**src/rtl/mrv32_run_monitor.sv**
```systemverilog
// -----------------------------------------------------------------------------
// mrv32_run_monitor
//
// Watches a single-issue RV32 core while it runs a program. It decides when the
// run is over (watchdog timeout, unsupported instruction, or the core parked in
// a self-jump), keeps run statistics, and records the PCs of retired
// instructions in a small circular trace buffer that software drains later.
//
// Ports
//   clk                 rising-edge clock for all logic
//   rst                 synchronous, active-high reset
//   start               leave IDLE and begin monitoring (ignored elsewhere)
//   retire_valid        one instruction retires this cycle
//   retire_pc           PC of the retiring instruction
//   retire_next_pc      PC the core continues from after it
//   stall               core pipeline stall
//   unsupported_instr   core illegal-instruction flag
//   trace_rd_en         pop the oldest trace entry
//   running / done      registered decode of RUN / HALTED
//   done_cause          0 none, 1 timeout, 2 unsupported, 3 self-loop
//   cycle_count         RUN cycles (saturating)
//   retire_count        RUN cycles with a retirement (saturating)
//   stall_count         RUN cycles with a stall (saturating)
//   trace_pc            oldest trace entry (don't-care while trace_valid = 0)
//   trace_valid         trace buffer non-empty
//   trace_level         trace buffer occupancy
//   trace_overflow      sticky: an entry was overwritten before being read
// -----------------------------------------------------------------------------
module mrv32_run_monitor #(
  parameter int ADDR_WIDTH  = 32,
  parameter int MAX_CYCLES  = 500,
  parameter int TRACE_DEPTH = 16,
  parameter int LOOP_LIMIT  = 4
) (
  input  logic                          clk,
  input  logic                          rst,
  input  logic                          start,
  input  logic                          retire_valid,
  input  logic [ADDR_WIDTH-1:0]         retire_pc,
  input  logic [ADDR_WIDTH-1:0]         retire_next_pc,
  input  logic                          stall,
  input  logic                          unsupported_instr,
  input  logic                          trace_rd_en,
  output logic                          running,
  output logic                          done,
  output logic [1:0]                    done_cause,
  output logic [31:0]                   cycle_count,
  output logic [31:0]                   retire_count,
  output logic [31:0]                   stall_count,
  output logic [ADDR_WIDTH-1:0]         trace_pc,
  output logic                          trace_valid,
  output logic [$clog2(TRACE_DEPTH):0]  trace_level,
  output logic                          trace_overflow
);

  localparam int PW   = $clog2(TRACE_DEPTH);
  localparam int LVW  = PW + 1;
  localparam int LW   = $clog2(LOOP_LIMIT + 1);
  localparam int NCNT = 3;

  localparam logic [31:0]    CNT_MAX    = 32'hFFFF_FFFF;
  localparam logic [31:0]    TIMEOUT_AT = 32'(MAX_CYCLES - 1);
  localparam logic [LW-1:0]  LOOP_LAST  = LW'(LOOP_LIMIT - 1);
  localparam logic [LW-1:0]  LOOP_MAX   = LW'(LOOP_LIMIT);
  localparam logic [LVW-1:0] LEVEL_FULL = LVW'(TRACE_DEPTH);

  localparam logic [1:0] CAUSE_NONE    = 2'd0;
  localparam logic [1:0] CAUSE_TIMEOUT = 2'd1;
  localparam logic [1:0] CAUSE_UNSUP   = 2'd2;
  localparam logic [1:0] CAUSE_LOOP    = 2'd3;

  typedef enum logic [1:0] {
    IDLE   = 2'd0,
    RUN    = 2'd1,
    HALTED = 2'd2
  } state_t;

  state_t      state_reg, state_next;
  logic [1:0]  cause_reg, cause_next;
  logic        running_reg, done_reg;
  logic [LW-1:0] loop_cnt_reg;

  logic in_run;
  logic self_jump;
  logic unsup_hit, loop_hit, timeout_hit;

  logic [NCNT-1:0]       cnt_en;
  logic [NCNT-1:0][31:0] cnt_val;

  assign in_run    = (state_reg == RUN);
  assign self_jump = retire_valid && (retire_pc == retire_next_pc);

  // Halt conditions are only meaningful while running. The self-loop fires on
  // the retirement that would bring the counter up to LOOP_LIMIT; the timeout
  // fires on the RUN cycle whose pre-increment count is MAX_CYCLES-1.
  assign unsup_hit   = in_run && unsupported_instr;
  assign loop_hit    = in_run && self_jump && (loop_cnt_reg == LOOP_LAST);
  assign timeout_hit = in_run && (cnt_val[0] == TIMEOUT_AT);

  // ---------------------------------------------------------------------------
  // Run-control FSM
  // ---------------------------------------------------------------------------
  always_ff @(posedge clk) begin
    if (rst) begin
      state_reg   <= IDLE;
      cause_reg   <= CAUSE_NONE;
      running_reg <= 1'b0;
      done_reg    <= 1'b0;
    end else begin
      state_reg   <= state_next;
      cause_reg   <= cause_next;
      running_reg <= (state_next == RUN);
      done_reg    <= (state_next == HALTED);
    end
  end

  always_comb begin
    state_next = state_reg;
    cause_next = cause_reg;
    case (state_reg)
      IDLE: begin
        if (start) state_next = RUN;
      end
      RUN: begin
        if (unsup_hit || loop_hit || timeout_hit) begin
          state_next = HALTED;
          if (unsup_hit)     cause_next = CAUSE_UNSUP;
          else if (loop_hit) cause_next = CAUSE_LOOP;
          else               cause_next = CAUSE_TIMEOUT;
        end
      end
      HALTED: begin
        state_next = HALTED;
      end
      default: begin
        state_next = IDLE;
      end
    endcase
  end

  assign running    = running_reg;
  assign done       = done_reg;
  assign done_cause = cause_reg;

  // ---------------------------------------------------------------------------
  // Self-loop detector: counts back-to-back self-jump retirements. Cycles
  // without a retirement (stalls, bubbles) leave it untouched.
  // ---------------------------------------------------------------------------
  always_ff @(posedge clk) begin
    if (rst) begin
      loop_cnt_reg <= '0;
    end else if (in_run && retire_valid) begin
      if (!self_jump)
        loop_cnt_reg <= '0;
      else if (loop_cnt_reg != LOOP_MAX)
        loop_cnt_reg <= loop_cnt_reg + LW'(1);
    end
  end

  // ---------------------------------------------------------------------------
  // Statistics counters: 0 = cycles, 1 = retirements, 2 = stalls.
  // All count only in RUN and stick at all-ones.
  // ---------------------------------------------------------------------------
  assign cnt_en = {in_run && stall, in_run && retire_valid, in_run};

  generate
    for (genvar gi = 0; gi < NCNT; gi++) begin : g_cnt
      logic [31:0] count_reg;

      always_ff @(posedge clk) begin
        if (rst)
          count_reg <= '0;
        else if (cnt_en[gi] && (count_reg != CNT_MAX))
          count_reg <= count_reg + 32'd1;
      end

      assign cnt_val[gi] = count_reg;
    end
  endgenerate

  assign cycle_count  = cnt_val[0];
  assign retire_count = cnt_val[1];
  assign stall_count  = cnt_val[2];

  // ---------------------------------------------------------------------------
  // Trace buffer
  // A full buffer receiving a push without a pop drops its oldest entry: the
  // write lands on the head slot and the head moves on, so occupancy stays at
  // TRACE_DEPTH. A simultaneous pop frees that slot first, so nothing is lost.
  // ---------------------------------------------------------------------------
  logic [ADDR_WIDTH-1:0] trace_mem [TRACE_DEPTH];
  logic [PW-1:0]         head_reg, tail_reg;
  logic [LVW-1:0]        level_reg;
  logic                  overflow_reg;

  logic push, do_pop, buf_empty, buf_full;

  assign buf_empty = (level_reg == '0);
  assign buf_full  = (level_reg == LEVEL_FULL);
  assign push      = in_run && retire_valid;
  assign do_pop    = trace_rd_en && !buf_empty;

  // Storage carries no reset; occupancy alone decides what is valid.
  always_ff @(posedge clk) begin
    if (!rst && push)
      trace_mem[tail_reg] <= retire_pc;
  end

  always_ff @(posedge clk) begin
    if (rst) begin
      head_reg     <= '0;
      tail_reg     <= '0;
      level_reg    <= '0;
      overflow_reg <= 1'b0;
    end else begin
      if (push)
        tail_reg <= tail_reg + PW'(1);

      if (do_pop || (push && buf_full))
        head_reg <= head_reg + PW'(1);

      if (push && !do_pop && !buf_full)
        level_reg <= level_reg + LVW'(1);
      else if (do_pop && !push)
        level_reg <= level_reg - LVW'(1);

      if (push && buf_full && !do_pop)
        overflow_reg <= 1'b1;
    end
  end

  assign trace_pc       = trace_mem[head_reg];
  assign trace_valid    = !buf_empty;
  assign trace_level    = level_reg;
  assign trace_overflow = overflow_reg;

endmodule

```
**config.mk**
```make
export PLATFORM = ihp-sg13g2
export DESIGN_NAME = mrv32_run_monitor
export DESIGN_NICKNAME = d
export VERILOG_FILES = /design/src/rtl/mrv32_run_monitor.sv
export SDC_FILE = /design/constraint.sdc
export NUM_CORES = 1
export LEC_CHECK = 0
export BUFFER_PORTS_ARGS = -buffer_cell sg13g2_buf_2
export CAP_MARGIN = 0
export CORE_MARGIN = 20
export CORE_UTILIZATION = 40
export DETAILED_ROUTE_END_ITERATION = 10
export PLACE_DENSITY = 0.59
export SLEW_MARGIN = 5
export SYNTH_ARGS = -nofsm -noshare
export SYNTH_HDL_FRONTEND = slang
export SYNTH_SLANG_ARGS = --single-unit
```
**constraint.sdc**
```tcl
create_clock -name clk -period 2.95 [get_ports clk]
set_clock_uncertainty 0.15 [all_clocks]
set_input_delay 0.59 -clock clk [delete_from_list [all_inputs] [get_ports clk]]
set_output_delay 0.59 -clock clk [all_outputs]
set_load 0.01 [all_outputs]
```
# Yosys cells after proc, flatten, opt, wreduce, memory -nomap -nowiden
# Memory sizes are Yosys's and may differ from the RTL's. A register that Yosys moved wholly into a read port is not among the register bits.
# Index checks and enable logic that the tools add are counted.
# word_totals
output_inout_bits	139
memories	1
latch_bits	0
mem_bits_ro	0
ram_bits	512
register_bits	119
# memory_table
name	depth	word_bits	rd	rd_ports_with_merged_regs	write_ports	line	rtl
trace_mem	16	32	1	1	1	191	logic [ADDR_WIDTH-1:0] trace_mem [TRACE_DEPTH];
# classes
magnitude_cmp	0
bitwise_logic	0
div	0
add_sub_neg	8
mul	0
n_eq_ne	13
n_shift	0
reduce_logical	30
n_mux	13
# op_table
op	count
32-bit by 1-bit adder with 32-bit output, second input constant	3
32-bit != test, second input constant	3
32-bit equality test	1
32-bit by 9-bit equality test with 1-bit output, second input constant	1
1-bit logical AND	17
5-bit two-way mux	2
4-bit by 1-bit adder with 4-bit output, second input constant	2
2-bit two-way mux	4
4-bit two-way mux	2
3-bit two-way mux	2
2-bit case mux with 3 select lines	1
5-bit by 1-bit adder with 5-bit output, second input constant	1
5-bit equality test, second input constant	1
1-bit logical NOT	5
5-bit logical NOT	1
5-bit by 1-bit subtractor with 5-bit output, second input constant	1
2-bit by 1-bit equality test with 1-bit output, second input constant	2
2-bit equality test, second input constant	2
2-bit AND reduction	2
3-bit by 1-bit adder with 3-bit output, second input constant	1
3-bit by 2-bit equality test with 1-bit output, second input constant	1
1-bit logical OR	3
3-bit != test, second input constant	1
2-bit logical NOT	1
3 further kinds	4

# Longest topological paths before layout
# Gate-level depths: netlist of the first run.
# depth
depth_word	9
depth_mapped	11

# Worst setup path after synthesis of the first run
# OpenSTA, ideal clock, no wires.
# synth_path
kind	reg2out
from	reg (tool-made name)
to	out trace_pc[15]
n_path_buf	3
slack_ns	0.978
stages_incl_launch_ff	6
arrival_time_ns	1.232
path_cell_list	dfrbpq_1 -> buf_1 -> buf_1 -> buf_1 -> mux4_1 -> mux4_1
# synth_rtl
element	line	rtl
end: declaration	50	output logic [ADDR_WIDTH-1:0] trace_pc,

==> impl_metrics.toml, run 1 <==
[cells_and_area]
synthToLayoutAreaGrowth_pct = 19.3
largest_reg_flops = 512
final_cell_mix = "dfrbpq_1, tiehi, mux2_1"
regMostFlops = "trace_mem"
final_area_mm2 = 0.0658
fin_nets = 3191
diodes = 0
drive_gt1_frac = 0.125

[detailed_routing]
wl_metal2_um = 59100
wl_um = 112000
route.metal4.wl_um = 730
dr.pass1.iters = 4
num_vias = 18482
wire_per_inst_um = 36.1
drt_first_iter_violations = 722
dr_wl_metal3_um = 52600
ant_nets = 0
drcViolationCount = 0
routed_via_density = 5.92

[synth]
ys_types = 38
ys_warn_count = 1
synth_seq_cells = 633
synth_area_per_cell_um2 = 25.1
synth_seq_area_share = 0.562
syn_area_mm2 = 0.0551
synthCells = 2195
synth-main-ff-cell = "dfrbpq_1"

[clock_network]
numCtsBuffers = 97
cts_sinks = 633
clockBufferDepth = 3
clock-root-buffer = "buf_16"
path_clk_slew_ns = 0.03
postCtsResizedCells = 0
hold_buffers = 0
cts_tree = "done"
cts_setup_buffers = 0
htreeDepth = 4
clk_latency_ns = 0.33

[sta]
fmax_mhz = 377
final-max-slew-violation-count = 0
rsz0062_at_grt = "false"
fin_tns_setup_ns = 0
hold_viol_final = 0
finalSetupViolations = 0
slew_headroom = 0.752
tightest_slew_ns = 0.621
fin_crit_ns = 2.65
drv_fanout = 1
post-route-period-util = 0.900

[setup_path]
worst-path-max-fanout = 8
reg2reg_from = "retire_count[19]"
start_kind = "flop"
cp_cell_sequence = "buf_8, buf_4, buf_2, buf_1, mux4_1, mux4_1, buf_2"
cp_slowest_cell = "dfrbpq_1"
critical_path_class = "reg -> out"
crit_path_end_kind = "output port"
crit_arrival_ns = 1.91
required_ns = 2.21
max_stage_delay_ns = 0.36

[global_route]
grt_most_used_layer = "Metal2"
gr-usage-metal2 = 0.201
grt_pass1_wl_um = 165000
grt_pass1_vias = 20499
grt_max_degree = 17
gr-usage-all-layers = 0.0856
grt_use_metal4 = 0.000197
grt_util_metal3 = 0.146
antenna_found_initial = 2
overflow = 0

[pwr]
swShare = 0.168
ir_drop_mv = 8.06
clkPwrFrac = 0.343
p_int_uw = 18000
p_seq_frac = 0.560
netSwitchingPower_uw = 3620
power_density_mw_per_mm2 = 329
p_leak_uw = 4.80
combPwrFrac = 0.097

[floorplan]
die_area_mm2 = 0.169
rows = 97
die_width_um = 411
die_y_um = 411
io_pins = 210
start_util = 0.405
core_area_mm2 = 0.136
taps = 0

[run_status]
outcome = "finished with violations"
violations = "fanout limit"

[run]
drv_cap = 0

[hold_path]
hold_path_class = "reg -> reg"
min-delay-start = "trace_mem[12][21]"

[place]
gp_congestion = 0.532
hpwl_um = 85900
post_dp_cell_area_mm2 = 0.0613
portBuffers = 209
==> final timing paths <==
kind	to	slack, ns	cells after the start
min	trace_mem[12][21]	0.14	2
max	trace_pc[25]	0.30	7
max reg2reg	retire_count[0]	0.87	6
min reg2reg	trace_mem[12][21]	0.14	2
==> cells by family (layout without fill, tap and decap cells) <==
kind of cell | count (synthesis) | count (layout) | share of synthesized area
xor gates and xnor gates | 114 | 114 | 0.0300
muxes | 673 | 673 | 0.279
buffers and inverters | 291 | 584 | 0.0464
other | 1 | 633 | 0.000132
DFF | 633 | 633 | 0.562
AOI/OAI and AO/OA | 48 | 48 | 0.00852
and+or+nand+nor | 435 | 435 | 0.0730
==> worst max-delay path, delay by kind of cell (launching register included) <==
kind     cells  cell delay (ns)
mux          2             0.37
flops        1             0.36
buf+inv      5             0.85
==> layer usage <==
layer / up-vias / share of wire
Metal3: 145 / 0.47
Metal4: 5 / 0.0065
Metal1: 9734 / -
Metal2: 8598 / 0.53
Metal5: - / 0.00049
==> cell type report <==
cell class,instances,area [µm²]
clock buffer,98,4450
clock inverter,1,5.44
multi-input combinational,1270,21600
tie,633,4590
fill,7401,70300
timing repair buffer,453,3970
sequential,633,31000
inverter,32,174
==> Yosys cell counts (all sizes together), types with 32 or more instances <==
cell,n,area share
nand3,45,0.0074
nor2,112,0.015
and2,37,0.0061
xor2,67,0.018
nand2,64,0.0085
nor3,46,0.0080
xnor2,47,0.012
mux2,513,0.17
inv,32,0.0032
buf,259,0.043
mux4,160,0.11
dfrbpq,633,0.56
nor4,42,0.0099
==> per-stage QoR <==
stage / setup slack (ns) / total power (µW) / hold slack [ns] / util / cells
2_1_floorplan: 0.978 / 13700 / 0.112 / - / 2827
3_3_place_gp: 0.0448 / 14300 / 0.123 / 0.451 / 3021
3_5_place_dp: 0.00147 / 14300 / 0.130 / 0.451 / 3021
4_1_cts: 0.216 / 21700 / 0.137 / 0.483 / 3120
5_1_grt: 0.135 / 22200 / 0.154 / 0.483 / 3120
6_report: 0.296 / 21600 / 0.142 / 0.483 / 3120
==> power by group through the flow <==
stage	Sequential [µW]	Clock, µW	Combinational (µW)
global route	12100	7800	2250
CTS	12100	7480	2120
floorplan	12100	0	1530
detailed placement	12200	0	2110
finish	12100	7410	2100
global placement	12200	0	2110
Note: power is estimated with default switching activity, not from simulation.
==> run 2, diff against run 1 <==
Settings changed: CELL_PAD_IN_SITES_DETAIL_PLACEMENT set to 1, CELL_PAD_IN_SITES_GLOBAL_PLACEMENT set to 2, PLACE_DENSITY 0.59 to 0.74.
Clock period 2.95 ns to 3 ns, I/O delays scaled along.
==> impl_metrics.toml, run 2 (synthesis gave the netlist of run 1 again) <==
[run_status]
outcome = "finished with violations"
violations = "fanout limit"

[setup_path]
crit_path_end_kind = "output port"
cp_cell_sequence = "buf_8, buf_1, mux4_1, mux4_1, buf_2"
cp_slowest_cell = "dfrbpq_1"
worst-path-max-fanout = 8
critPathBufInv = 3
crit_family = "buffers and inverters"
critical_path_class = "reg -> out"
crit_path_frequent_cell = "mux4_1"
start_kind = "flop"
max_stage_delay_ns = 0.37
crit_arrival_ns = 1.95
required_ns = 2.25

[sta]
tightest_slew_ns = 0.644
slew_headroom = 0.743
rsz0062_at_grt = "false"
fmax_mhz = 371
post-route-period-util = 0.898
hold_viol_final = 0
final-max-slew-violation-count = 0
fin_tns_setup_ns = 0
finalSetupViolations = 0
drv_fanout = 1
fin_crit_ns = 2.70

[clock_network]
numCtsBuffers = 97
clock-root-buffer = "buf_16"
postCtsResizedCells = 0
cts_tree = "done"
path_clk_slew_ns = 0.03
clockBufferDepth = 3
htreeDepth = 4
cts_setup_buffers = 0
clk_latency_ns = 0.34
cts_sinks = 633
hold_buffers = 0

[hold_path]
hold_path_class = "reg -> reg"

[global_route]
grt_pass1_vias = 20923
overflow = 0
gr-usage-all-layers = 0.0893
antenna_found_initial = 0
grt_pass1_wl_um = 172000
grt_max_degree = 17

[pwr]
combPwrFrac = 0.097
total_power_uw = 21200
p_seq_frac = 0.560
p_leak_uw = 4.56
p_int_uw = 17700
netSwitchingPower_uw = 3550
clkPwrFrac = 0.343
power_density_mw_per_mm2 = 324
ir_drop_mv = 9.61
swShare = 0.167

[place]
hpwl_um = 89800
gp_congestion = 0.523
portBuffers = 209
post_dp_cell_area_mm2 = 0.0612
placed_cells = 3017

[detailed_routing]
routed_via_density = 5.97
drt_first_iter_violations = 708
ant_nets = 0
wl_um = 118000
wire_per_inst_um = 37.8
drcViolationCount = 0
dr.pass1.iters = 4
num_vias = 18613

[floorplan]
io_pins = 210
die_width_um = 411
rows = 97
die_area_mm2 = 0.169
core_area_mm2 = 0.136
die_y_um = 411
taps = 0
start_util = 0.405

[cells_and_area]
fin_cells = 3116
drive_gt1_frac = 0.122
fin_nets = 3187
final_cell_mix = "dfrbpq_1, tiehi, mux2_1"
diodes = 0
nFillCells = 8253
largest_reg_flops = 512
synthToLayoutAreaGrowth_pct = 19.0
final_area_mm2 = 0.0656
regMostFlops = "trace_mem"

[run]
drv_cap = 0
[run 2: per-layer routing]
metal,wire (µm),track usage
Metal2,65100,0.221
Metal4,1100,0.000788
Metal5,0,0
Metal3,51600,0.143
[run 2: area by class of cell]
cell class              instances  area, µm²  area share
repair buffers                449       3820      0.0583
inverters                      32        174     0.00265
multi-input cells            1270      21600       0.329
flip-flops and latches        633      31000       0.473
clock buffers                  98       4450      0.0678
clock inverters                 1       5.44   0.0000830
tie cells                     633       4590      0.0700
[run 2: power by group through the flow]
stage | logic, µW | clock network (µW) | registers [µW]
finish | 2050 | 7290 | 11900
global route | 2220 | 7680 | 11900
CTS | 2090 | 7380 | 11900
detailed placement | 2080 | 0 | 12000
global placement | 2070 | 0 | 12000
floorplan | 1510 | 0 | 11900
[run 2: worst paths after layout]
| kind | startpoint | endpoint | slack, ns | cells past startpoint |
|---|---|---|---|---|
| worst min-delay path | trace_overflow | trace_overflow | 0.14 | 2 |
| worst min register to register | trace_overflow | trace_overflow | 0.14 | 2 |
| worst max-delay path | flop | trace_pc[28] | 0.30 | 5 |
| worst max register to register | state_reg[0] | retire_count[21] | 0.78 | 8 |
[run 2: metrics by stage]
step,setup WS [ns],util,hold WS (ns)
floorplan,1.02,-,0.112
global placement,0.422,0.450,0.124
detailed placement,0.363,0.450,0.131
CTS,0.242,0.482,0.138
global route,0.149,0.482,0.154
finish,0.305,0.482,0.142
[run 2: worst register-to-register path, delay by kind of cell, from the launching register on]
family	cells	stage delay, ns
simple gates	5	1.25
buf+inv	2	0.30
flops	1	0.29
xor+xnor	1	0.10
==> run 3, diff against run 2 <==
Settings changed: CELL_PAD_IN_SITES_DETAIL_PLACEMENT 1 to not set, CELL_PAD_IN_SITES_GLOBAL_PLACEMENT 2 to not set, PLACE_DENSITY 0.74 to 0.59.
==> impl_metrics.toml, run 3 (synthesis gave the netlist of run 1 again) <==
[sta]
drv_fanout = 1
hold_viol_final = 0
tightest_slew_ns = 0.523
final-max-slew-violation-count = 0
fmax_mhz = 371
post-route-period-util = 0.898
fin_tns_setup_ns = 0
hold_ws_ns = 0.141
fin_crit_ns = 2.69
slew_headroom = 0.791
finalSetupViolations = 0
rsz0062_at_grt = "false"

[pwr]
power_density_mw_per_mm2 = 323
ir_drop_mv = 7.09
p_leak_uw = 4.80

[floorplan]
rows = 97
io_pins = 210
start_util = 0.405
taps = 0
core_area_mm2 = 0.136
die_y_um = 411
die_area_mm2 = 0.169
die_width_um = 411

[clock_network]
path_clk_slew_ns = 0.03
cts_setup_buffers = 0
clockBufferDepth = 3
postCtsResizedCells = 0
clock-root-buffer = "buf_16"
cts_tree = "done"
hold_buffers = 0
numCtsBuffers = 97
htreeDepth = 4
cts_sinks = 633
clk_latency_ns = 0.34

[run_status]
outcome = "finished with violations"
violations = "fanout limit"

[setup_path]
start_kind = "flop"
critical_path_class = "reg -> out"
cp_cell_sequence = "buf_8, buf_2, buf_1, mux4_1, mux4_1, buf_2"
worst-path-max-fanout = 8
max_stage_delay_ns = 0.42
cp_slowest_cell = "dfrbpq_1"
required_ns = 2.25
reg2reg_from = "retire_count[19]"
crit_arrival_ns = 1.94
crit_path_end_kind = "output port"

[detailed_routing]
wl_metal2_um = 58800
drcViolationCount = 0
drt_first_iter_violations = 763
wl_um = 112000
dr.pass1.iters = 5
route.metal4.wl_um = 1390
routed_via_density = 5.92
wire_per_inst_um = 36.0
num_vias = 18475
ant_nets = 0
dr_wl_metal3_um = 52300

[cells_and_area]
largest_reg_flops = 512
fin_cells = 3119
diodes = 0
fin_nets = 3190
final_area_mm2 = 0.0658
regMostFlops = "trace_mem"
synthToLayoutAreaGrowth_pct = 19.3
drive_gt1_frac = 0.124
final_cell_mix = "dfrbpq_1, tiehi, mux2_1"

[place]
placed_cells = 3020
post_dp_cell_area_mm2 = 0.0613
portBuffers = 209
gp_congestion = 0.534
hpwl_um = 85600

[hold_path]
hold_path_class = "reg -> reg"
min-delay-start = "trace_mem[12][21]"

[global_route]
grt_pass1_wl_um = 166000
antenna_found_initial = 2
grt_max_degree = 17
gr-usage-all-layers = 0.0858
overflow = 0
grt_pass1_vias = 20541

[run]
drv_cap = 0
[run 3: cell types whose count changed in the layout (fill, tap and decap cells not counted)]
| cell | delta |
|---|---|
| buf_1 | -4 |
| buf_2 | -6 |
| buf_4 | +6 |
| buf_8 | +7 |
[run 3: path summary, 6_finish.rpt]
path / to / slack, ns / cells after the start
worst min-delay path: trace_mem[12][21] / 0.14 / 2
worst max register to register: retire_count[0] / 0.98 / 6
worst max-delay path: trace_pc[2] / 0.31 / 6
worst min register to register: trace_mem[12][21] / 0.14 / 2
[run 3: critical path, delay by kind of cell, from the launching register on]
family	cells	cell delay (ns)
buf+inv	4	0.71
mux	2	0.48
flops	1	0.42
[run 3: area by class of cell]
cell class / instances / area [µm²]
clock buffer: 98 / 4450
clock inverter: 1 / 5.44
fill: 7374 / 70300
inverter: 32 / 174
multi-input combinational: 1270 / 21600
sequential: 633 / 31000
tie: 633 / 4590
timing repair buffer: 452 / 3990
[run 3: per-stage QoR]
step                      setup slack, ns  utilization  total power, µW
after floorplan                      1.02            -            13400
after global placement             0.0164        0.451            14100
after detailed placement           0.0534        0.451            14100
after CTS                           0.194        0.484            21400
after global routing                0.139        0.484            21800
final                               0.305        0.484            21200
[run 3: power breakdown]
group | internal [µW] | switching [µW]
registers | 11800 | 114
clock network | 4740 | 2530
logic | 1180 | 904
total | 17700 | 3540
[run 3: routing by layer]
layer | global-route usage | share of wire
Metal2 | 0.202 | 0.52
Metal3 | 0.145 | 0.46
Metal4 | 0.00140 | 0.012
Metal5 | 0 | 0.00019
